This design was run with a modified .lib file in place of the original IHP SG13G2 PDK's. Gate delays, capacitances and power were changed (see the excerpt below), so these are not the results of the original IHP SG13G2. The PDK's .lef, .gds and wire RC files are unchanged.

**src/rtl/tx_sched_pkg.sv**
```systemverilog
// tx_sched_pkg: shared types and UART timing constants for the transmit word scheduler.
package tx_sched_pkg;
    typedef enum logic [1:0] {IDLE, SEND, GAP} sched_state_t;
    localparam int UART_CLKS_PER_BIT  = 434;
    localparam int UART_BITS_PER_BYTE = 10;
    localparam int WORD_GAP_DEFAULT   = 8800;
endpackage

```
**src/rtl/tx_word_scheduler_rr_pick.sv**
```systemverilog
// rr_pick: combinational round-robin selector; the search starts just after the last winner.
module rr_pick #(
    parameter int N = 4,
    parameter int W = $clog2(N)
) (
    input  logic [N-1:0] req_i,
    input  logic [W-1:0] last_i,
    input  logic         en_i,
    output logic [N-1:0] grant_o,
    output logic [W-1:0] idx_o,
    output logic         any_o
);
    always_comb begin
        idx_o = '0;
        // Scan farthest-first so the nearest valid requester after last_i overwrites the rest.
        for (int k = N; k >= 1; k--) begin
            if (req_i[(int'(last_i) + k) % N]) idx_o = W'((int'(last_i) + k) % N);
        end
        any_o   = en_i & |req_i;
        grant_o = any_o ? N'(1) << idx_o : '0;
    end
endmodule

```
**src/rtl/tx_word_scheduler.sv**
```systemverilog
// tx_word_scheduler: round-robin sharing of the 16-bit transceiver transmit path,
// pacing words with a fixed hold-off because the transceiver reports no busy status.
module tx_word_scheduler
    import tx_sched_pkg::*;
#(
    parameter int N_REQ      = 4,
    parameter int GAP_CYCLES = WORD_GAP_DEFAULT,
    parameter int CNT_W      = $clog2(GAP_CYCLES + 1)
) (
    input  logic                     clk,
    input  logic                     rstb,
    input  logic                     en,
    input  logic [N_REQ-1:0]         req_valid,
    input  logic [16*N_REQ-1:0]      req_data,
    output logic [N_REQ-1:0]         req_ready,
    output logic [15:0]              data_send,
    output logic                     data_send_valid,
    output logic [$clog2(N_REQ)-1:0] grant_id,
    output logic                     busy,
    output logic [15:0]              sent_count
);
    localparam int IW = $clog2(N_REQ);

    sched_state_t   state_q, state_d;
    logic [CNT_W-1:0] cnt_q, cnt_d;
    logic [IW-1:0]  last_q, last_d, grant_q, grant_d, win;
    logic [15:0]    data_q, data_d, count_q, count_d;
    logic           valid_q, valid_d, any;
    logic [N_REQ-1:0] pick;

    rr_pick #(.N(N_REQ), .W(IW)) u_pick (
        .req_i   (req_valid),
        .last_i  (last_q),
        .en_i    (en),
        .grant_o (pick),
        .idx_o   (win),
        .any_o   (any)
    );

    always_ff @(posedge clk or negedge rstb) begin
        if (!rstb) begin
            state_q <= IDLE;
            cnt_q   <= '0;
            last_q  <= IW'(N_REQ - 1);
            grant_q <= '0;
            data_q  <= '0;
            valid_q <= 1'b0;
            count_q <= '0;
        end else begin
            state_q <= state_d;
            cnt_q   <= cnt_d;
            last_q  <= last_d;
            grant_q <= grant_d;
            data_q  <= data_d;
            valid_q <= valid_d;
            count_q <= count_d;
        end
    end

    always_comb begin
        state_d = state_q;
        cnt_d   = cnt_q;
        last_d  = last_q;
        grant_d = grant_q;
        data_d  = data_q;
        valid_d = 1'b0;
        count_d = count_q;
        case (state_q)
            IDLE: if (any) begin
                data_d  = req_data[16*int'(win) +: 16];
                valid_d = 1'b1;
                grant_d = win;
                last_d  = win;
                count_d = count_q + 16'd1;
                state_d = SEND;
            end
            SEND: begin
                cnt_d   = CNT_W'(GAP_CYCLES);
                state_d = GAP;
            end
            GAP: begin
                if (cnt_q == CNT_W'(1)) state_d = IDLE;
                else cnt_d = cnt_q - CNT_W'(1);
            end
            default: state_d = IDLE;
        endcase
    end

    assign req_ready       = (state_q == IDLE) ? pick : '0;
    assign data_send       = data_q;
    assign data_send_valid = valid_q;
    assign grant_id        = grant_q;
    assign busy            = state_q != IDLE;
    assign sent_count      = count_q;
endmodule

```
**config.mk**
```make
export PLATFORM = ihp-sg13g2
export DESIGN_NAME = tx_word_scheduler
export DESIGN_NICKNAME = d
export VERILOG_FILES = /design/src/rtl/tx_sched_pkg.sv /design/src/rtl/tx_word_scheduler_rr_pick.sv /design/src/rtl/tx_word_scheduler.sv
export SDC_FILE = /design/constraint.sdc
export NUM_CORES = 1
export LEC_CHECK = 0
export ABC_AREA = 1
export BUFFER_PORTS_ARGS = -buffer_cell sg13g2_buf_2
export CAP_MARGIN = 25
export CORE_MARGIN = 30
export CORE_UTILIZATION = 48
export CTS_BUF_LIST = sg13g2_buf_4
export CTS_CLUSTER_SIZE = 7
export DETAILED_ROUTE_END_ITERATION = 8
export LIB_FILES = /design/modified/sg13g2_stdcell_typ_1p20V_25C.lib
export MAX_ROUTING_LAYER = Metal4
export PLACE_DENSITY = 0.78
export SLEW_MARGIN = 20
export SYNTH_ARGS = -nofsm -noshare
export SYNTH_HDL_FRONTEND = slang
export SYNTH_SLANG_ARGS = --single-unit
```
**constraint.sdc**
```tcl
create_clock -name clk -period 0.8 [get_ports clk]
set_input_delay 0.04 -clock clk [delete_from_list [all_inputs] [get_ports clk]]
set_output_delay 0.04 -clock clk [all_outputs]
set_load 0.05 [all_outputs]
```
**ihp-sg13g2_excerpts/config.mk**
```make
# Excerpt of ihp-sg13g2/config.mk
# The design's config.mk overrides what is set with ?=.
export DONT_USE_CELLS += \
sg13g2_lgcp_1 \
sg13g2_sighold \
sg13g2_slgcp_1 \
sg13g2_dfrbp_2
export IO_PLACER_V ?= Metal2
export IO_PLACER_H ?= Metal3
export MIN_ROUTING_LAYER    ?= Metal2
export MAX_ROUTING_LAYER    ?= Metal5
```
**ihp-sg13g2_excerpts/tech.lef**
```lef
# Excerpt of ihp-sg13g2/lef/sg13g2_tech.lef
LAYER Metal2
  TYPE ROUTING ;
  DIRECTION VERTICAL ;
  PITCH 0.48 ;
  WIDTH 0.20 ;
END Metal2
LAYER Metal3
  TYPE ROUTING ;
  DIRECTION HORIZONTAL ;
  PITCH 0.42 ;
  WIDTH 0.20 ;
END Metal3
LAYER Metal4
  TYPE ROUTING ;
  DIRECTION VERTICAL ;
  PITCH 0.48 ;
  WIDTH 0.20 ;
END Metal4
LAYER Metal5
  TYPE ROUTING ;
  DIRECTION HORIZONTAL ;
  PITCH 0.42 ;
  WIDTH 0.20 ;
END Metal5
# Excerpt of ihp-sg13g2/lef/sg13g2_stdcell.lef
SITE CoreSite
  CLASS CORE ;
  SIZE 0.48 BY 3.78 ;
END CoreSite
```
**ihp-sg13g2_excerpts/setRC.tcl**
```tcl
# Excerpt of ihp-sg13g2/setRC.tcl
# Resistance in kohm and capacitance in pF, per um of wire. Final timing uses extracted values instead.
set_layer_rc -layer Metal2 -resistance 2.53519E-03 -capacitance 1.69121E-04
set_layer_rc -layer Metal3 -resistance 1.54329E-03 -capacitance 1.82832E-04
set_layer_rc -layer Metal4 -resistance 6.31424E-04 -capacitance 1.66454E-04
set_layer_rc -layer Metal5 -resistance 6.84051E-04 -capacitance 8.57431E-05
set_wire_rc -signal -resistance 2.07259E-03 -capacitance 1.73072E-04
set_wire_rc -clock -resistance 2.48603E-03 -capacitance 1.44812E-04
```
**ihp-sg13g2_excerpts/modified/cells.lib**
```liberty
/* Modified .lib (not the original IHP SG13G2 values) */
/* An excerpt, not the whole library; the values are the modified ones that the flow read. Cells:
   for some kinds of gate, the type with the most total area after synthesis of the first run. It
   also covers part of the worst setup path after synthesis of the first run. Delay tables are given
   for some arcs of that path, cut to the rows and columns near its slews and loads. Further tables
   are examples, with their first few index points only. Other cells, attributes and tables are
   omitted. */
/* /design/modified/sg13g2_stdcell_typ_1p20V_25C.lib (modified) */
library (sg13g2_stdcell_typ_1p20V_25C) {
  delay_model : table_lookup;
  capacitive_load_unit (1,pf);
  leakage_power_unit : "1pW";
  time_unit : "1ns";
  voltage_unit : "1V";
  nom_voltage : 1.2;
  power_lut_template (POWER_7x7ds1) {
    variable_1 : input_transition_time;
    variable_2 : total_output_net_capacitance;
  }
  lu_table_template (TIMING_DELAY_7x7ds1) {
    variable_1 : input_net_transition;
    variable_2 : total_output_net_capacitance;
  }
  power_lut_template (passive_POWER_7x1ds1) {
    variable_1 : input_transition_time;
  }
  cell (sg13g2_a21oi_1) {
    area : 9.072;
    cell_leakage_power : 58.3833;
    pin (Y) {
      direction : "output";
      function : "!((A1*A2)+B1)";
      timing () {
        related_pin : "A1";
        timing_sense : negative_unate;
        timing_type : combinational;
        cell_rise (TIMING_DELAY_7x7ds1) {
          index_1 ("0.0186, 0.0966, 0.174");
          index_2 ("0.001, 0.0234");
          values ( \
            "0.0286152, 0.109009", \
            "0.0443152, 0.128809", \
            "0.0529093, 0.145456" \
          );
        }
      }
      internal_power () {
        related_pin : "B1";
        rise_power (POWER_7x7ds1) {
          index_1 ("0.0186, 0.0966, 0.174");
          index_2 ("0.001, 0.0234");
          values ( \
            "0.00125672, 0.00150747", \
            "0.00122341, 0.00136801", \
            "0.00130971, 0.00132511" \
          );
        }
      }
    }
    pin (A1) {
      direction : "input";
      capacitance : 0.002381;
    }
    pin (A2) {
      direction : "input";
      capacitance : 0.0024091;
    }
    pin (B1) {
      direction : "input";
      capacitance : 0.00227385;
    }
  }
  cell (sg13g2_buf_1) {
    area : 7.2576;
    cell_leakage_power : 58.468;
    pin (X) {
      direction : "output";
      function : "A";
      timing () {
        related_pin : "A";
        timing_sense : positive_unate;
        timing_type : combinational;
        cell_rise (TIMING_DELAY_7x7ds1) {
          index_1 ("0.0186, 0.0966");
          index_2 ("0.001, 0.0234, 0.039");
          values ( \
            "0.0377727, 0.0876394, 0.120757", \
            "0.0630605, 0.113413, 0.146585" \
          );
        }
      }
    }
    pin (A) {
      direction : "input";
      capacitance : 0.00228602;
    }
  }
  cell (sg13g2_dfrbpq_1) {
    area : 48.9888;
    cell_leakage_power : 250.153;
    pin (Q) {
      direction : "output";
      function : "IQ";
      timing () {
        related_pin : "CLK";
        timing_sense : non_unate;
        timing_type : rising_edge;
        cell_rise (TIMING_DELAY_7x7ds1) {
          index_1 ("0.0186, 0.0966");
          index_2 ("0.039, 0.0648, 0.108");
          values ( \
            "0.24898, 0.316537, 0.428907", \
            "0.284946, 0.352167, 0.464611" \
          );
        }
      }
    }
    pin (CLK) {
      direction : "input";
      capacitance : 0.00216035;
      internal_power () {
        rise_power (passive_POWER_7x1ds1) {
          index_1 ("0.0186, 0.0966, 0.174");
          values ( \
            "0.00695948, 0.00671611, 0.00673275" \
          );
        }
      }
    }
    pin (D) {
      direction : "input";
      capacitance : 0.0011073;
    }
    pin (RESET_B) {
      direction : "input";
      capacitance : 0.00396759;
    }
    ff (IQ,IQN) {
      clear : "RESET_B'";
      clocked_on : "CLK";
      next_state : "D";
    }
  }
  cell (sg13g2_inv_1) {
    area : 5.4432;
    cell_leakage_power : 53.5527;
    pin (Y) {
      direction : "output";
      function : "!(A)";
      timing () {
        related_pin : "A";
        timing_sense : negative_unate;
        timing_type : combinational;
        cell_rise (TIMING_DELAY_7x7ds1) {
          index_1 ("0.0186, 0.0966, 0.174");
          index_2 ("0.001, 0.0234");
          values ( \
            "0.0141896, 0.0585789", \
            "0.027485, 0.0878915", \
            "0.0341269, 0.111111" \
          );
        }
      }
      internal_power () {
        related_pin : "A";
        rise_power (POWER_7x7ds1) {
          index_1 ("0.0186, 0.0966");
          index_2 ("0.001, 0.0234, 0.039");
          values ( \
            "0.000895838, 0.00115199, 0.00114847", \
            "0.000895573, 0.0010094, 0.00105463" \
          );
        }
      }
    }
    pin (A) {
      direction : "input";
      capacitance : 0.00217926;
    }
  }
  cell (sg13g2_nand2_2) {
    area : 10.8864;
    pin (Y) {
      direction : "output";
      function : "!(A*B)";
      timing () {
        related_pin : "B";
        timing_sense : negative_unate;
        timing_type : combinational;
        cell_fall (TIMING_DELAY_7x7ds1) {
          index_1 ("0.174, 0.3294");
          index_2 ("0.001, 0.0468, 0.078");
          values ( \
            "0.0579956, 0.165396, 0.223004", \
            "0.0716989, 0.207871, 0.272393" \
          );
        }
      }
    }
    pin (A) {
      direction : "input";
      capacitance : 0.00497654;
    }
    pin (B) {
      direction : "input";
      capacitance : 0.00508469;
    }
  }
  cell (sg13g2_nand2b_1) {
    area : 9.072;
    cell_leakage_power : 84.8879;
    pin (Y) {
      direction : "output";
      function : "!(!A_N*B)";
    }
    pin (A_N) {
      direction : "input";
      capacitance : 0.00199554;
    }
    pin (B) {
      direction : "input";
      capacitance : 0.00269258;
    }
  }
  cell (sg13g2_nor2_1) {
    area : 7.2576;
    cell_leakage_power : 49.7541;
    pin (Y) {
      direction : "output";
      function : "!(A+B)";
      timing () {
        related_pin : "B";
        timing_sense : negative_unate;
        timing_type : combinational;
        cell_fall (TIMING_DELAY_7x7ds1) {
          index_1 ("0.0186, 0.0966");
          index_2 ("0.001, 0.0234, 0.039");
          values ( \
            "0.0146989, 0.0494062, 0.0725014", \
            "0.0289417, 0.0802533, 0.105318" \
          );
        }
      }
    }
    pin (A) {
      direction : "input";
      capacitance : 0.00291905;
    }
    pin (B) {
      direction : "input";
      capacitance : 0.0028023;
    }
  }
  cell (sg13g2_nor2_2) {
    area : 10.8864;
    pin (Y) {
      direction : "output";
      function : "!(A+B)";
      timing () {
        related_pin : "A";
        timing_sense : negative_unate;
        timing_type : combinational;
        cell_rise (TIMING_DELAY_7x7ds1) {
          index_1 ("0.0186, 0.0966");
          index_2 ("0.001, 0.0234");
          values ( \
            "0.0263944, 0.071156", \
            "0.0420278, 0.0917217" \
          );
        }
      }
    }
    pin (A) {
      direction : "input";
      capacitance : 0.00557119;
    }
    pin (B) {
      direction : "input";
      capacitance : 0.00538015;
    }
  }
  cell (sg13g2_nor3_2) {
    area : 16.3296;
    pin (Y) {
      direction : "output";
      function : "!(A+B+C)";
      timing () {
        related_pin : "C";
        timing_sense : negative_unate;
        timing_type : combinational;
        cell_rise (TIMING_DELAY_7x7ds1) {
          index_1 ("0.0966, 0.174");
          index_2 ("0.001, 0.0468");
          values ( \
            "0.0465834, 0.189502", \
            "0.05614, 0.21001" \
          );
        }
      }
    }
    pin (A) {
      direction : "input";
      capacitance : 0.0055293;
    }
    pin (B) {
      direction : "input";
      capacitance : 0.00552173;
    }
    pin (C) {
      direction : "input";
      capacitance : 0.00534898;
    }
  }
  cell (sg13g2_o21ai_1) {
    area : 9.072;
    cell_leakage_power : 120.308;
    pin (Y) {
      direction : "output";
      function : "!((A1+A2)*B1)";
      timing () {
        related_pin : "A1";
        timing_sense : negative_unate;
        timing_type : combinational;
        cell_rise (TIMING_DELAY_7x7ds1) {
          index_1 ("0.0186, 0.0966, 0.174");
          index_2 ("0.001, 0.0234, 0.039");
          values ( \
            "0.0494627, 0.165484, 0.244928", \
            "0.0705577, 0.189464, 0.269117", \
            "0.0842742, 0.209986, 0.289931" \
          );
        }
      }
    }
    pin (A1) {
      direction : "input";
      capacitance : 0.0023938;
    }
    pin (A2) {
      direction : "input";
      capacitance : 0.00237183;
    }
    pin (B1) {
      direction : "input";
      capacitance : 0.00227884;
    }
  }
  cell (sg13g2_or3_1) {
    area : 12.7008;
    cell_leakage_power : 65.8384;
    pin (X) {
      direction : "output";
      function : "(A+B+C)";
      timing () {
        related_pin : "A";
        timing_sense : positive_unate;
        timing_type : combinational;
        cell_rise (TIMING_DELAY_7x7ds1) {
          index_1 ("0.0186, 0.0966, 0.174");
          index_2 ("0.001, 0.0234, 0.039");
          values ( \
            "0.0419617, 0.0859281, 0.11434", \
            "0.0685373, 0.11276, 0.141146", \
            "0.0866053, 0.131538, 0.159899" \
          );
        }
      }
    }
    pin (A) {
      direction : "input";
      capacitance : 0.0022051;
    }
    pin (B) {
      direction : "input";
      capacitance : 0.00214849;
    }
    pin (C) {
      direction : "input";
      capacitance : 0.00204262;
    }
  }
  cell (sg13g2_xnor2_1) {
    area : 14.5152;
    cell_leakage_power : 149.971;
    pin (Y) {
      direction : "output";
      function : "!(A^B)";
      timing () {
        related_pin : "A";
        timing_sense : non_unate;
        timing_type : combinational;
        cell_rise (TIMING_DELAY_7x7ds1) {
          index_1 ("0.0186, 0.0966, 0.174");
          index_2 ("0.001, 0.0234, 0.039");
          values ( \
            "0.0342695, 0.117441, 0.174099", \
            "0.0516208, 0.137707, 0.194594", \
            "0.0623997, 0.155211, 0.212589" \
          );
        }
      }
    }
    pin (A) {
      direction : "input";
      capacitance : 0.00539692;
    }
    pin (B) {
      direction : "input";
      capacitance : 0.00488478;
    }
  }
}
```
Results with the modified .lib:
# --- Word-level counts from Yosys, hierarchy flattened ---
# Index checks and enable logic that the tools add are counted.
op_classes:
  n_addsub: 6
  order_cmp: 4
  eq_ne: 6
  shift: 2
  mux: 25
  bitwise: 5
  n_reduce_logical: 11
op_table:
  columns: ["cell", "count"]
  rows:
  - ["$shiftx 64x7->16", 1]
  - ["$pmux 14 s2", 1]
  - ["$add 16x1->16 const B", 1]
  - ["$lt 3x4->1 const B", 4]
  - ["$eq 14x1->1 const B", 1]
  - ["$mux 14", 1]
  - ["$sub 14x1->14 const B", 1]
  - ["$mux 2", 6]
  - ["$mux 1", 10]
  - ["$bmux 1 s2", 4]
  - ["$mux 4", 2]
  - ["$reduce_or 2->1", 4]
  - ["$ne 2x2->1 const B", 3]
  - ["$pmux 2 s3", 1]
  - ["$reduce_and 2->1", 3]
  - ["$add 2x1->2 const B", 2]
  - ["$add 2x2->2 const B", 2]
  - ["$and 1x1->1 const A", 4]
  - ["$reduce_bool 2->1", 2]
  - ["$reduce_or 4->1", 1]
  - ["$shl 1x2->4 const A", 1]
  - ["$eq 2x1->1 const B", 1]
  - ["$eq 2x2->1 const B", 1]
  - ["$logic_not 2->1", 1]
  - ["$and 1x1->1", 1]
totals:
  register_bits: 53
  output_inout_bits: 40
  elab_cells: 66

# --- Longest topological paths before layout ---
# Gate-level depths: netlist of the first run.
logic_depth:
  depth_word: 13
  ltp_mapped: 13

# --- By module ---
# Synthesis of the first run repeated with hierarchy kept, for this count alone.
unflattened:
  hier_cells: 359
  hier_area_um2: 5438.9
by_module_without_submodules:
  columns: ["module", "instances", "cells_each", "area_per_inst_um2", "seq_area_each_um2"]
  rows:
  - ["tx_word_scheduler", 1, 302, 4947.2, 2596.4]
  - ["rr_pick", 1, 57, 491.7, 0.0]

# --- Worst setup path after synthesis of the first run ---
# Ideal clock, no wire load.
synth_timing:
  path_type: "register -> register"
  startpoint: "register count_q[0], in the netlist sent_count[0]"
  endpoint: "register count_q[15], in the netlist sent_count[15]"
  setup_time_ns: 0.109
  arrival_time_ns: 0.938
  required_time_ns: 0.691
  slack_ns: -0.246
  path_stages_with_launch: 10
  n_path_buf: 0
  cell_sequence: "dfrbpq_1 > nand2_2 > nor2_2 > nand3_1 > nor3_2 > nand3_1 > nor3_2 > nand3_1 > nor3_1 > nor2_1"
synth_via:
  elab_chain_len: 1
synth_lines:
  columns: ["element", "line_no", "rtl"]
  rows:
  - ["from (decl)", "tx_word_scheduler.sv:27", "logic [15:0] data_q, data_d, count_q, count_d;"]
  - ["from (signal assigned)", "tx_word_scheduler.sv:56", "count_q <= count_d;"]
  - ["$add 16x1->16", "tx_word_scheduler.sv:74", "count_d = count_q + 16'd1;"]
# Every way passes these cells.
# A chain may end at the register's enable or synchronous reset.

# --- Worst setup path in the final report of the first run ---
layout_timing:
  startpoint: "register last_q[0]"
  endpoint: "output port req_ready[3]"
layout_via:
  elab_chain_len: 11
  word_cells_on_any_way: 23
  cone_classes: "add/sub (4); shift (1); mux (18)"
layout_lines:
  columns: ["element", "line_no", "rtl"]
  rows:
  - ["from (decl)", "tx_word_scheduler.sv:26", "logic [IW-1:0] last_q, last_d, grant_q, grant_d, win;"]
  - ["from (signal assigned)", "tx_word_scheduler.sv:44", "last_q <= IW'(N_REQ - 1);"]
  - ["from (signal assigned)", "tx_word_scheduler.sv:52", "last_q <= last_d;"]
  - ["$add 2x1->2", "tx_word_scheduler_rr_pick.sv:17", "if (req_i[(int'(last_i) + k) % N]) idx_o = W'((int'(last_i) + k) % N);"]
  - ["$bmux 1 s2", "tx_word_scheduler_rr_pick.sv:17", null]
  - ["$mux 1 (implied by the code) (2 in a row)", "tx_word_scheduler_rr_pick.sv:17", null]
  - ["$mux 2 (3 in a row)", "tx_word_scheduler_rr_pick.sv:17", null]
  - ["$mux 2 (*)", "tx_word_scheduler_rr_pick.sv:17", null]
  - ["$shl 1x2->4 (*)", "tx_word_scheduler_rr_pick.sv:20", "grant_o = any_o ? N'(1) << idx_o : '0;"]
  - ["$mux 4 (*)", "tx_word_scheduler_rr_pick.sv:20", null]
  - ["$mux 4 (*)", "tx_word_scheduler.sv:89", "assign req_ready = (state_q == IDLE) ? pick : '0;"]
  - ["to (decl)", "tx_word_scheduler.sv:15", "output logic [N_REQ-1:0] req_ready,"]
# Mark *: on every way between the ends. The rest lies on a longest branch, timed or not. The select of a mux whose other input is x is not followed.

# --- The excerpt's cells in the synthesized netlist of the first run ---
synth_cell_usage:
  columns: ["cell", "count", "total_area_um2"]
  rows:
  - ["dfrbpq_1", 53, 2596.4]
  - ["a21oi_1", 86, 780.2]
  - ["inv_1", 82, 446.3]
  - ["nor2_1", 42, 304.8]
  - ["o21ai_1", 27, 244.9]
  - ["xnor2_1", 15, 217.7]
  - ["nand2b_1", 17, 154.2]
  - ["buf_1", 7, 50.8]
  - ["nor3_2", 3, 49.0]
  - ["nor2_2", 4, 43.5]
  - ["nand2_2", 3, 32.7]
  - ["or3_1", 1, 12.7]
  - ["other types (15)", 56, 555.1]
  - ["total", 396, 5488.4]

# --- Slew, load and delay along the worst setup path after synthesis of the first run ---
# Ideal clock, no wire load.
synth_path_start:
  path_type: "register -> register"
  launch_clock_arrival_ns: 0.0000
synth_path_arcs:
  columns: ["cell", "pins", "edge_in_out", "input_slew_ns", "fanout", "load_cap_pF", "arc_delay_ns"]
  rows:
  - ["dfrbpq_1", "CLK to Q", "rise to rise", 0.0000, 5, 0.0654, 0.3096]
  - ["nand2_2", "B to Y", "rise to fall", 0.2551, 2, 0.0085, 0.0853]
  - ["nor2_2", "A to Y", "fall to rise", 0.0582, 2, 0.0054, 0.0435]
  - ["nand3_1", "A to Y", "rise to fall", 0.0317, 3, 0.0130, 0.1005]
  - ["nor3_2", "C to Y", "fall to rise", 0.1228, 2, 0.0075, 0.0706]
  - ["nand3_1", "A to Y", "rise to fall", 0.0657, 2, 0.0100, 0.0961]
  - ["nor3_2", "C to Y", "fall to rise", 0.1044, 3, 0.0099, 0.0754]
  - ["nand3_1", "A to Y", "rise to fall", 0.0730, 2, 0.0054, 0.0741]
  - ["nor3_1", "C to Y", "fall to rise", 0.0773, 1, 0.0029, 0.0609]
  - ["nor2_1", "B to Y", "rise to fall", 0.0567, 1, 0.0011, 0.0219]
synth_path_end:
  arrival_time_ns: 0.9378
  required_time_ns: 0.6915
  slack_ns: -0.2462

Results with the modified .lib:
==> summary.md, run 1 <==
| Metric | Value |
|---|---|
| Status | `finished with violations` |
| Violated checks | `setup timing` |
| Pins over their fanout limit | `0` |
| Vias in the first global route | `3392` |
| HP Start | `req_data[51]` |
| Max Clk Rate | `slightly below 1000 MHz` |
| Hpwl dp | `approximately 12000 um` |
| CP Class | `flop to output port` |
| IO Port Bufs | `110` |
| WP buf/inv | `6` |
| Highest metal used | `Metal4` |
| Net Sw Frac | `45.3%` |
| Max clock buf depth | `2` |
| Routed length on Metal2 | `roughly 9100 um` |
| Post-synthesis sequential area ratio | `between 40% and 50%` |
| Clk root buf | `buf_4` |
| Cell Chain, Critical Path | `buf_2 > o21ai_1 > inv_1 > o21ai_1 > a21oi_2 > a21oi_2 > inv_4 > buf_8 > buf_8 > nor2_2 > buf_8` |
| Hold Slack | `25.4 ps` |
| Origin of the worst setup path | `last_q[0]` |
| Startpoint Class | `flop` |
| Die width | `167 um` |
| Routed WL | `15500 um` |
| Vias per Instance | `5.41` |
| Delay-heaviest family, CP | `buffers and inverters` |
| Synthesized flop and latch total | `53` |
| Fin. max-slew vios | `0` |
| Proportion of power drawn by the clock network | `under 10%` |
| Number of diodes | `0` |
| Final setup margin | `-231 ps` |
| Rows | `28` |
| Final Hold Vio Count | `0` |
| Required @ worst endpoint | `between 700 and 800 ps` |
| Mean routed wirelength per cell | `24.4 um` |
| Congestion Overflow GR | `0` |
| Pint | `7310 uW` |
| Final ANT Viol Nets | `0` |
| Fillers | `approximately 550` |
| Drt drc | `0` |
| Power, Total | `13400 uW` |
| Syn Nets | `around 470` |
| Share of cells above drive strength 1 | `39.2%` |
| DR WL Metal3 | `approximately 5600 um` |
| Main flop type after synthesis | `dfrbpq_1` |
| Sequential share of power | `25.6%` |
| Count of warnings emitted by yosys | `1` |
| Min-delay worst type | `primary input to flop` |
| CTS tree | `built` |
| Slowest cell on crit path | `dfrbpq_2` |
| Data arrival, critical path | `around 1000 ps` |
| I/O Pins | `111` |
| Peak VDD IR | `0.0293 V` |
| Initial drt markers | `approximately 200` |
| Final min period | `slightly above 1000 ps` |
| Area after DPL | `7250 sq um` |
| GR Util All Layers | `9.93%` |
| Metal4 WL post-DR | `763 um` |
| MaxCap Viol Count | `0` |
| CTS H-tree depth | `3` |
| Final net count | `698` |
| Worst skew pair latency | `170 ps` |
| Pre-CTS WS | `-144 ps` |
| Routed vias | `3420` |
| CP max stage delay | `190 ps` |
| FF-to-FF path depth | `13` |
| Slew @ Worst Pin | `approximately 150 ps` |
| Final setup vio count | `43` |
| First-pass GRT wire length | `22800 um` |
| Area delta synth->final | `48.2%` |
| Num Clock Sinks | `between 50 and 60` |
| Starting Density | `48.7%` |
| Worst clock skew | `5.49 ps` |
| RSZ-0062 raised after global routing | `yes` |
| Multi-input gate area | `2570 sq um` |
| Hold-critical path depth | `3` |
| P_sw | `6050 uW` |
| Num CTS Buffers | `9` |
| Power Dens Cells | `1640 nW/um^2` |
| Worst-path fanout max | `5` |
| Reg2reg start | `last_q[0]` |
| Fin crit share | `129%` |
| Detailed Routing Iterations Pass 1 | `4` |
| Die Ht | `167 um` |
| P_leak | `0.179 uW` |
| Finished Cell Area | `8140 sq um` |
| Pin count of the biggest net entering global routing | `9` |
| Tap Cells | `0` |
| Post-Syn Area per Cell | `13.9 sq um` |
| Netlist cell types | `27` |
| Core area | `11300 sq um` |
| Worst-path clk slew | `30 ps` |
| FF/Latch Area | `2610 sq um` |
| Critical Path End Type | `output port` |
| Gpl congestion | `between 0.6 and 0.7` |
| Synthesized cell area | `5490 sq um` |
| Slew Limit Headroom | `between 90% and 100%` |
| Gate Count Post-Synth | `between 300 and 400` |
| Logic gate share of total power | `67.5%` |
| Die area | `between 20000 and 30000 sq um` |
| Initial antenna violation count | `0` |
| Critical path depth in cells | `11` |
| Crit path top cell by count | `buf_8` |
-- area by class of cell --
class	instances	share of cell area, %
multi-input cells	246	31.6
flip-flops and latches	53	32.1
inverters	83	5.89
clock buffers	9	1.61
clock inverters	7	0.468
repair buffers	234	28.4
-- synth_stat cells, types with 2 or more instances --
| library cell | n | share of area, % |
|---|---|---|
| a21oi_2 | 2 | 0.53 |
| nand4_1 | 2 | 0.40 |
| nor2_1 | 42 | 5.6 |
| buf_1 | 7 | 0.93 |
| nand3_1 | 5 | 0.83 |
| buf_2 | 4 | 0.66 |
| o21ai_1 | 27 | 4.5 |
| nand2b_1 | 17 | 2.8 |
| nor4_2 | 2 | 0.79 |
| inv_1 | 82 | 8.1 |
| nor3_1 | 9 | 1.5 |
| buf_4 | 3 | 0.79 |
| dfrbpq_1 | 53 | 47 |
| nor4_1 | 2 | 0.40 |
| nor3_2 | 3 | 0.89 |
| nand2_2 | 3 | 0.60 |
| nor2b_1 | 2 | 0.33 |
| a21oi_1 | 86 | 14 |
| a22oi_1 | 4 | 0.79 |
| nor2_2 | 4 | 0.79 |
| nand2_1 | 17 | 2.2 |
| xnor2_1 | 15 | 4.0 |
-- repair_timing --
action	CTS	global route
pin swaps	19	23
hold buffers	0	0
endpoints found under the setup margin	34	53
endpoints found under the hold margin	0	0
setup buffers	30	19
gates resized for setup	43	43
-- routing by layer --
layer / vias up / GRT usage (%)
Metal4: 0 / 0
Metal5: - / -
Metal3: 116 / 9.33
Metal2: 1523 / 20.6
Metal1: 1781 / -
-- cell usage in the layout (no fill, tap or decap), types with 12 or more instances in the layout --
| cell | n |
|---|---|
| buf_2 | 132 |
| inv_1 | 81 |
| buf_1 | 76 |
| a21oi_1 | 66 |
| dfrbpq_1 | 45 |
| nor2_1 | 33 |
| o21ai_1 | 27 |
| a21oi_2 | 22 |
| buf_8 | 20 |
| nand2b_1 | 17 |
| xnor2_1 | 15 |
| buf_4 | 15 |
| nor2_2 | 13 |
| nor3_2 | 12 |
-- cell families (layout without fill, tap and decap cells) --
logic type,after synthesis,after routing,share of synthesized area [%]
simple gates,110,110,17.6
compound gates,120,120,20.2
buf+inv,97,333,10.6
xor+xnor,16,16,4.23
flops,53,53,47.3
-- tightest hold or removal path, stage by stage --
cell and delay (ps):
buf_2 40, o21ai_1 60, a21oi_1 30
-- final timing paths --
| path | endpoint | slack [ps] |
|---|---|---|
| setup / recovery | req_ready[3] | -230 |
| hold / removal | data_send[3] | 30 |
| setup reg to reg | data_send[5] | -230 |
| hold reg to reg | sent_count[15] | 240 |
| max in group asynchronous | data_send_valid | 470 |
| min in group asynchronous | cnt_q[0] | 130 |
-- power by group through the flow --
stage / Combinational (uW) / Sequential [uW] / Clock [uW]
after global routing: 9810 / 3480 / 1030
after global placement: 7150 / 3400 / 0
after detailed placement: 7330 / 3420 / 0
after CTS: 8600 / 3410 / 946
after floorplan: 3640 / 4460 / 0
final: 9020 / 3420 / 925
-- state kept, by name, summed over array words and instances, names as in the netlist --
signal	flops
cnt_q	14
data_send	16
data_send_valid	1
grant_id	2
last_q	2
sent_count	16
state_q	2
-- per-stage QoR --
step	utilization (%)	instances	setup TNS [ps]
floorplan	-	396	-763
global placement	64.3	578	-1750
detailed placement	64.3	578	-3050
CTS	69.8	623	-4650
global route	72.1	632	-7370
finish	72.1	632	-5370
Power figures use the tool's default switching activity.
==> run 2: changes to the inputs <==
--- a/config.mk
+++ b/config.mk
@@ -6,6 +6,7 @@
 export NUM_CORES = 1
 export LEC_CHECK = 0
 export ABC_AREA = 1
+export ABC_CLOCK_PERIOD_IN_PS = 800
 export BUFFER_PORTS_ARGS = -buffer_cell sg13g2_buf_2
 export CAP_MARGIN = 25
 export CORE_MARGIN = 30
@@ -15,7 +16,7 @@
 export DETAILED_ROUTE_END_ITERATION = 8
 export LIB_FILES = /design/modified/sg13g2_stdcell_typ_1p20V_25C.lib
 export MAX_ROUTING_LAYER = Metal4
-export PLACE_DENSITY = 0.78
+export PLACE_DENSITY = 0.8
 export SLEW_MARGIN = 20
 export SYNTH_ARGS = -nofsm -noshare
 export SYNTH_HDL_FRONTEND = slang
Results with the modified .lib:
==> run 2 against run 1 <==
Net effect: clock skew up 1.9 ps; cell count up 0.79%; largest cell class is now non-clock buffers; critical endpoint is now data_send[14]; register-to-register slack worse by 80 ps; combinational power up 40%; power up 27%; die area unchanged; worst setup slack worse by 75 ps; critical path type is now flop to flop; sequential cell count unchanged; worst hold slack better by 0.95 ps; the run still ends with setup timing unresolved; via count up 9.0%.
==> summary.md, run 2 (synthesized netlist as in run 1, its figures left out) <==
| Metric | Value |
|---|---|
| Final setup margin | `-306 ps` |
| Required @ worst endpoint | `870 ps` |
| Startpoint Class | `flop` |
| R2R setup slack | `-310 ps` |
| Power, Total | `approximately 17000 uW` |
| Routed WL | `17600 um` |
| Final Hold Vio Count | `0` |
| Reg2Reg Capture Point | `data_send[14]` |
| P_leak | `0.171 uW` |
| Pins over their fanout limit | `0` |
| GR Util All Layers | `10.3%` |
| Worst clock skew | `7.37 ps` |
| Worst-path clk slew | `40 ps` |
| Net Sw Frac | `42.6%` |
| Most frequent cells in the layout | `124 x buf_2, 82 x inv_1, 79 x buf_1, 48 x a21oi_1, 45 x dfrbpq_1` |
| Share of cells above drive strength 1 | `roughly two fifths` |
| Max clock buf depth | `2` |
| Pin count of the biggest net entering global routing | `9` |
| Die Ht | `167 um` |
| Congestion Overflow GR | `0` |
| FF-to-FF path depth | `16` |
| Most used routing layer | `Metal2` |
| Data arrival, critical path | `1170 ps` |
| Sequential share of power | `20.2%` |
| Hold Path End | `data_send[5]` |
| Final min period | `between 1000 and 1500 ps` |
| Die width | `167 um` |
| Slew Limit Headroom | `slightly above 90%` |
| Cts hold-fix bufs | `0` |
| Rows | `28` |
| Vias per Instance | `5.85` |
| Initial drt markers | `about 330` |
| Finished Cell Area | `8670 sq um` |
| Vias in the first global route | `3353` |
| Num Clock Sinks | `53` |
| Setup tns final | `-6360 ps` |
| Grt Metal4 use | `less than 1%` |
| Num CTS Buffers | `9` |
| GR Util Metal2 | `22.0%` |
| Reg2reg start | `last_q[0]` |
| Min-delay worst type | `primary input to flop` |
| Proportion of power drawn by the clock network | `5.6%` |
| Final ANT Viol Nets | `0` |
| Peak VDD IR | `0.0351 V` |
| Hold-critical path depth | `3` |
| Fin crit share | `138%` |
| Worst-path fanout max | `8` |
| CTS tree | `built` |
| CTS H-tree depth | `3` |
| I/O Pins | `111` |
| Routed vias | `between 3000 and 4000` |
| RSZ-0062 raised after global routing | `yes` |
| Worst skew pair latency | `around 170 ps` |
| Final net count | `703` |
| Gpl congestion | `roughly 0.66` |
| Logic gate share of total power | `74.2%` |
| Area after DPL | `7340 sq um` |
| CP Class | `flop to flop` |
| Core area | `11300 sq um` |
| Initial antenna violation count | `0` |
| Starting Density | `48.7%` |
| Violated checks | `setup timing` |
| Critical Path End Type | `flop` |
| Core Util, Final | `76.8%` |
| Max Clk Rate | `904 MHz` |
| Die area | `27900 sq um` |
| Slew @ Worst Pin | `173 ps` |
| Pint | `9710 uW` |
| IO Port Bufs | `110` |
| Mean routed wirelength per cell | `27.6 um` |
| Final setup vio count | `45` |
| HP Start | `req_data[53]` |
| Area delta synth->final | `57.9%` |
| Number of diodes | `0` |
| Drt drc | `0` |
| Detailed Routing Iterations Pass 1 | `4` |
| MaxCap Viol Count | `0` |
| Hpwl dp | `12600 um` |
| Global Route Metal3 Usage | `under 10%` |
| Power Dens Cells | `1950 nW/um^2` |
| First-pass GRT wire length | `23600 um` |
| Tap Cells | `0` |
| Status | `finished with violations` |
| Fin. max-slew vios | `0` |
| Clk root buf | `buf_4` |
| P_sw | `7210 uW` |
| Commonest non-fill, non-tap cell in the layout | `buf_2` |
[run 2: cell types whose count changed in the layout (fill, tap and decap cells not counted), moves of 2 or more]
cell and change:
buf_8 +2, buf_2 -8, a21oi_1 -18, buf_1 +3, buf_4 -3, a21oi_2 +18, buf_16 +11
[run 2: worst max-delay path by stage]
stage / to / cells past startpoint / startpoint / slack [ps]
finish: data_send[14] / 16 / last_q[0] / -310
global route: req_ready[0] / 12 / last_q[0] / -370
CTS: req_ready[1] / 12 / last_q[0] / -240
detailed placement: data_send[3] / 14 / last_q[0] / -200
global placement: data_send[1] / 14 / last_q[0] / -100
floorplan: sent_count[15] / 9 / sent_count[0] / -160
[run 2: area by class of cell]
cell class	instances	area, sq um
multi-input combinational	246	2640
timing repair buffer	239	2760
fill	444	2610
sequential	53	2610
clock inverter	7	38.1
clock buffer	9	131
inverter	83	484
[run 2: power by group through the flow]
stage | Combinational (uW) | Clock, uW | Sequential, uW
detailed placement | 7710 | 0 | 3420
CTS | 8740 | 958 | 3410
finish | 12600 | 950 | 3420
floorplan | 3640 | 0 | 4460
global route | 13200 | 1080 | 3490
global placement | 7380 | 0 | 3390
[run 2: stage by stage]
stage | worst slack (ps) | instances | hold slack [ps]
after floorplan | -157 | 396 | 131
after global placement | -95.9 | 588 | 198
after detailed placement | -201 | 588 | 204
after CTS | -242 | 625 | 16.2
after global routing | -368 | 637 | 2.08
final | -306 | 637 | 26.4
[run 2: timing repair]
action / 4_1_cts / 5_1_grt
pin swaps: 13 / 32
setup buffers: 24 / 18
setup endpoints to repair: 44 / 49
resized for setup: 38 / 90
[run 2: critical path, stage by stage, from the launching register on]
cell and delay (ps):
dfrbpq_2 200, buf_8 70, nand2_2 40, o21ai_1 40, inv_1 40, o21ai_1 80, a21oi_2 60, nor2_2 50
a21oi_2 30, inv_4 30, buf_16 50, buf_1 80, buf_16 70, buf_8 50, nand2b_1 50, a21oi_1 50
a21oi_1 40
[run 2: layer usage]
metal,share of wire (%),wire [um],vias to the layer above
Metal5,0,0,-
Metal2,58,10100,1739
Metal1,-,-,1790
Metal4,7.8,1380,0
Metal3,35,6100,199
==> run 3: changes to the inputs <==
--- a/config.mk
+++ b/config.mk
@@ -6,17 +6,18 @@
 export NUM_CORES = 1
 export LEC_CHECK = 0
 export ABC_AREA = 1
-export ABC_CLOCK_PERIOD_IN_PS = 800
+export ABC_CLOCK_PERIOD_IN_PS = 1430
 export BUFFER_PORTS_ARGS = -buffer_cell sg13g2_buf_2
 export CAP_MARGIN = 25
 export CORE_MARGIN = 30
-export CORE_UTILIZATION = 48
+export CORE_UTILIZATION = 51
 export CTS_BUF_LIST = sg13g2_buf_4
 export CTS_CLUSTER_SIZE = 7
 export DETAILED_ROUTE_END_ITERATION = 8
 export LIB_FILES = /design/modified/sg13g2_stdcell_typ_1p20V_25C.lib
 export MAX_ROUTING_LAYER = Metal4
-export PLACE_DENSITY = 0.8
+export PLACE_DENSITY = 0.81
+export SKIP_LAST_GASP = 1
 export SLEW_MARGIN = 20
 export SYNTH_ARGS = -nofsm -noshare
 export SYNTH_HDL_FRONTEND = slang
==> constraint.sdc (replaced) <==
create_clock -name clk -period 1.43 [get_ports clk]
set_input_delay 0.0715 -clock clk [delete_from_list [all_inputs] [get_ports clk]]
set_output_delay 0.0715 -clock clk [all_outputs]
set_load 0.05 [all_outputs]
Results with the modified .lib:
==> run 3 against run 2 <==
Net effect: the flow now finishes without violations; power shrank 67%; sequential share of layout area is 8.5 points higher; clock power down 48%; worst hold slack better by 28 ps; worst setup slack better by 470 ps; sequential cell count unchanged; critical endpoint is now req_ready[3].
==> summary.md, run 3 (synthesized netlist as in run 1, its figures left out) <==
| Metric | Value |
|---|---|
| Setup tns final | `0 ps` |
| Critical Path End Type | `output port` |
| Finished Cell Area | `6720 sq um` |
| Cell Chain, Critical Path | `buf_2 > nand2_1 > o21ai_1 > inv_1 > o21ai_1 > a21oi_1 > a21oi_2 > inv_2 > buf_2 > buf_1 > nor2_1 > buf_2` |
| Critical path depth in cells | `12` |
| Num CTS Buffers | `9` |
| Most frequent cells in the layout | `112 x buf_2, 86 x a21oi_1, 85 x inv_1, 53 x dfrbpq_1, 42 x nor2_1` |
| Rows | `27` |
| Share of cells above drive strength 1 | `between 20% and 30%` |
| Final Hold Vio Count | `0` |
| P_sw | `2860 uW` |
| Hpwl dp | `11500 um` |
| GR Util Metal2 | `between 20% and 30%` |
| Grt Metal4 use | `0.238%` |
| Congestion Overflow GR | `0` |
| Vias in the first global route | `a little under 3000` |
| Slew @ Worst Pin | `162 ps` |
| Core area | `10500 sq um` |
| FF-to-FF path depth | `14` |
| CP Class | `flop to output port` |
| Status | `finished, final reports clean` |
| Number of diodes | `0` |
| Fin. max-slew vios | `0` |
| Slew Limit Headroom | `93.5%` |
| IO Port Bufs | `110` |
| First-pass GRT wire length | `around 20000 um` |
| Crit path top cell by count | `buf_2` |
| CTS H-tree depth | `3` |
| Gpl congestion | `between 0.6 and 0.7` |
| Pint | `2790 uW` |
| Peak VDD IR | `0.0107 V` |
| Reg2reg start | `last_q[0]` |
| Die area | `26800 sq um` |
| Pins over their fanout limit | `0` |
| Routed vias | `3069` |
| Min-delay worst type | `primary input to flop` |
| P_leak | `0.200 uW` |
| Origin of the worst setup path | `last_q[0]` |
| Vias per Instance | `5.76` |
| Final net count | `603` |
| R2R setup slack | `between 200 and 250 ps` |
| Commonest non-fill, non-tap cell in the layout | `buf_2` |
| Initial antenna violation count | `0` |
| Starting Density | `52.1%` |
| Required @ worst endpoint | `1360 ps` |
| Worst skew pair latency | `170 ps` |
| Power Dens Cells | `about 840 nW/um^2` |
| Slowest cell on crit path | `dfrbpq_1` |
| Clk root buf | `buf_4` |
| Most used routing layer | `Metal2` |
| Final min period | `1260 ps` |
| Num Clock Sinks | `53` |
| Drt drc | `0` |
| Worst setup endpoint | `req_ready[3]` |
| Fin crit share | `88.3%` |
| Worst clock skew | `~2.9 ps` |
| Max Clk Rate | `792 MHz` |
| Detailed Routing Iterations Pass 1 | `4` |
| Initial drt markers | `about 200` |
| Delay-heaviest family, CP | `buffers and inverters` |
| Startpoint Class | `flop` |
| CTS tree | `built` |
| MaxCap Viol Count | `0` |
| Power, Total | `5660 uW` |
| Net Sw Frac | `between 50% and 60%` |
| Routed WL | `13500 um` |
| I/O Pins | `111` |
| Proportion of power drawn by the clock network | `8.8%` |
| Fillers | `569` |
| Core Util, Final | `63.8%` |
| Final ANT Viol Nets | `0` |
| Die Ht | `164 um` |
| Mean routed wirelength per cell | `approximately 25 um` |
| Sequential share of power | `34.2%` |
| Reg2Reg Capture Point | `data_send[6]` |
| Area delta synth->final | `22.4%` |
| CP max stage delay | `200 ps` |
| Final setup vio count | `0` |
| Worst-path fanout max | `8` |
| Tap Cells | `0` |
| Max clock buf depth | `2` |
| GR Util All Layers | `9.64%` |
| Worst-path clk slew | `30 ps` |
| Logic gate share of total power | `57.1%` |
| RSZ-0062 raised after global routing | `no` |
| Data arrival, critical path | `1190 ps` |
| Area after DPL | `approximately 6600 sq um` |
| Pin count of the biggest net entering global routing | `9` |
| Cts hold-fix bufs | `0` |
| Global Route Metal3 Usage | `8.79%` |
| WP buf/inv | `6` |
| Die width | `roughly 160 um` |
-- run 3: changes by cell type in the layout (fill, tap and decap cells not counted), sizes merged --
cell  delta
buf    -100
inv      -4
-- run 3: power groups by stage --
stage / logic (uW) / clock network (uW) / registers, uW
CTS: 3200 / 511 / 1940
floorplan: 1630 / 0 / 2480
global route: 3550 / 566 / 1980
finish: 3230 / 496 / 1930
global placement: 3040 / 0 / 1930
detailed placement: 3190 / 0 / 1950
-- run 3: stage by stage --
step / worst slack, ps / hold slack, ps / std cells
2_1_floorplan: 384 / 163 / 396
3_3_place_gp: 344 / 231 / 521
3_5_place_dp: 229 / 231 / 521
4_1_cts: 146 / 46.7 / 533
5_1_grt: 22.5 / 38.3 / 533
6_report: 167 / 54.5 / 533
-- run 3: tightest hold or removal path, stage by stage --
cell and delay [ps]:
buf_2 40, o21ai_1 60, a21oi_1 30
-- run 3: layer usage --
layer	routed length (um)	share of wire, %
Metal2	7870	58
Metal3	4930	36
Metal4	739	5.5
Metal5	0	0
-- run 3: how the worst min path moves through the flow --
| stage | startpoint | endpoint | slack [ps] | cells past startpoint |
|---|---|---|---|---|
| 2_1_floorplan | rstb | cnt_q[0] | 160 | 0 |
| 3_3_place_gp | req_data[53] | data_send[5] | 230 | 3 |
| 3_5_place_dp | req_data[54] | data_send[6] | 230 | 3 |
| 4_1_cts | req_data[53] | data_send[5] | 50 | 3 |
| 6_report | req_data[53] | data_send[5] | 50 | 3 |
| 5_1_grt | req_data[54] | data_send[6] | 40 | 3 |
-- run 3: final cells by class --
class / count / area [sq um] / share of cell area (%)
Sequential cell: 53 / 2600 / 38.7
Multi-Input combinational cell: 246 / 2310 / 34.4
Timing Repair Buffer: 139 / 1210 / 18.0
Inverter: 83 / 454 / 6.75
Clock buffer: 9 / 131 / 1.94
Clock inverter: 3 / 16.3 / 0.243
-- run 3: repair_timing --
| action | in CTS | in global routing |
|---|---|---|
| resized for setup | 0 | 1 |
| setup endpoints to repair | 0 | 1 |
| setup buffers | 0 | 0 |
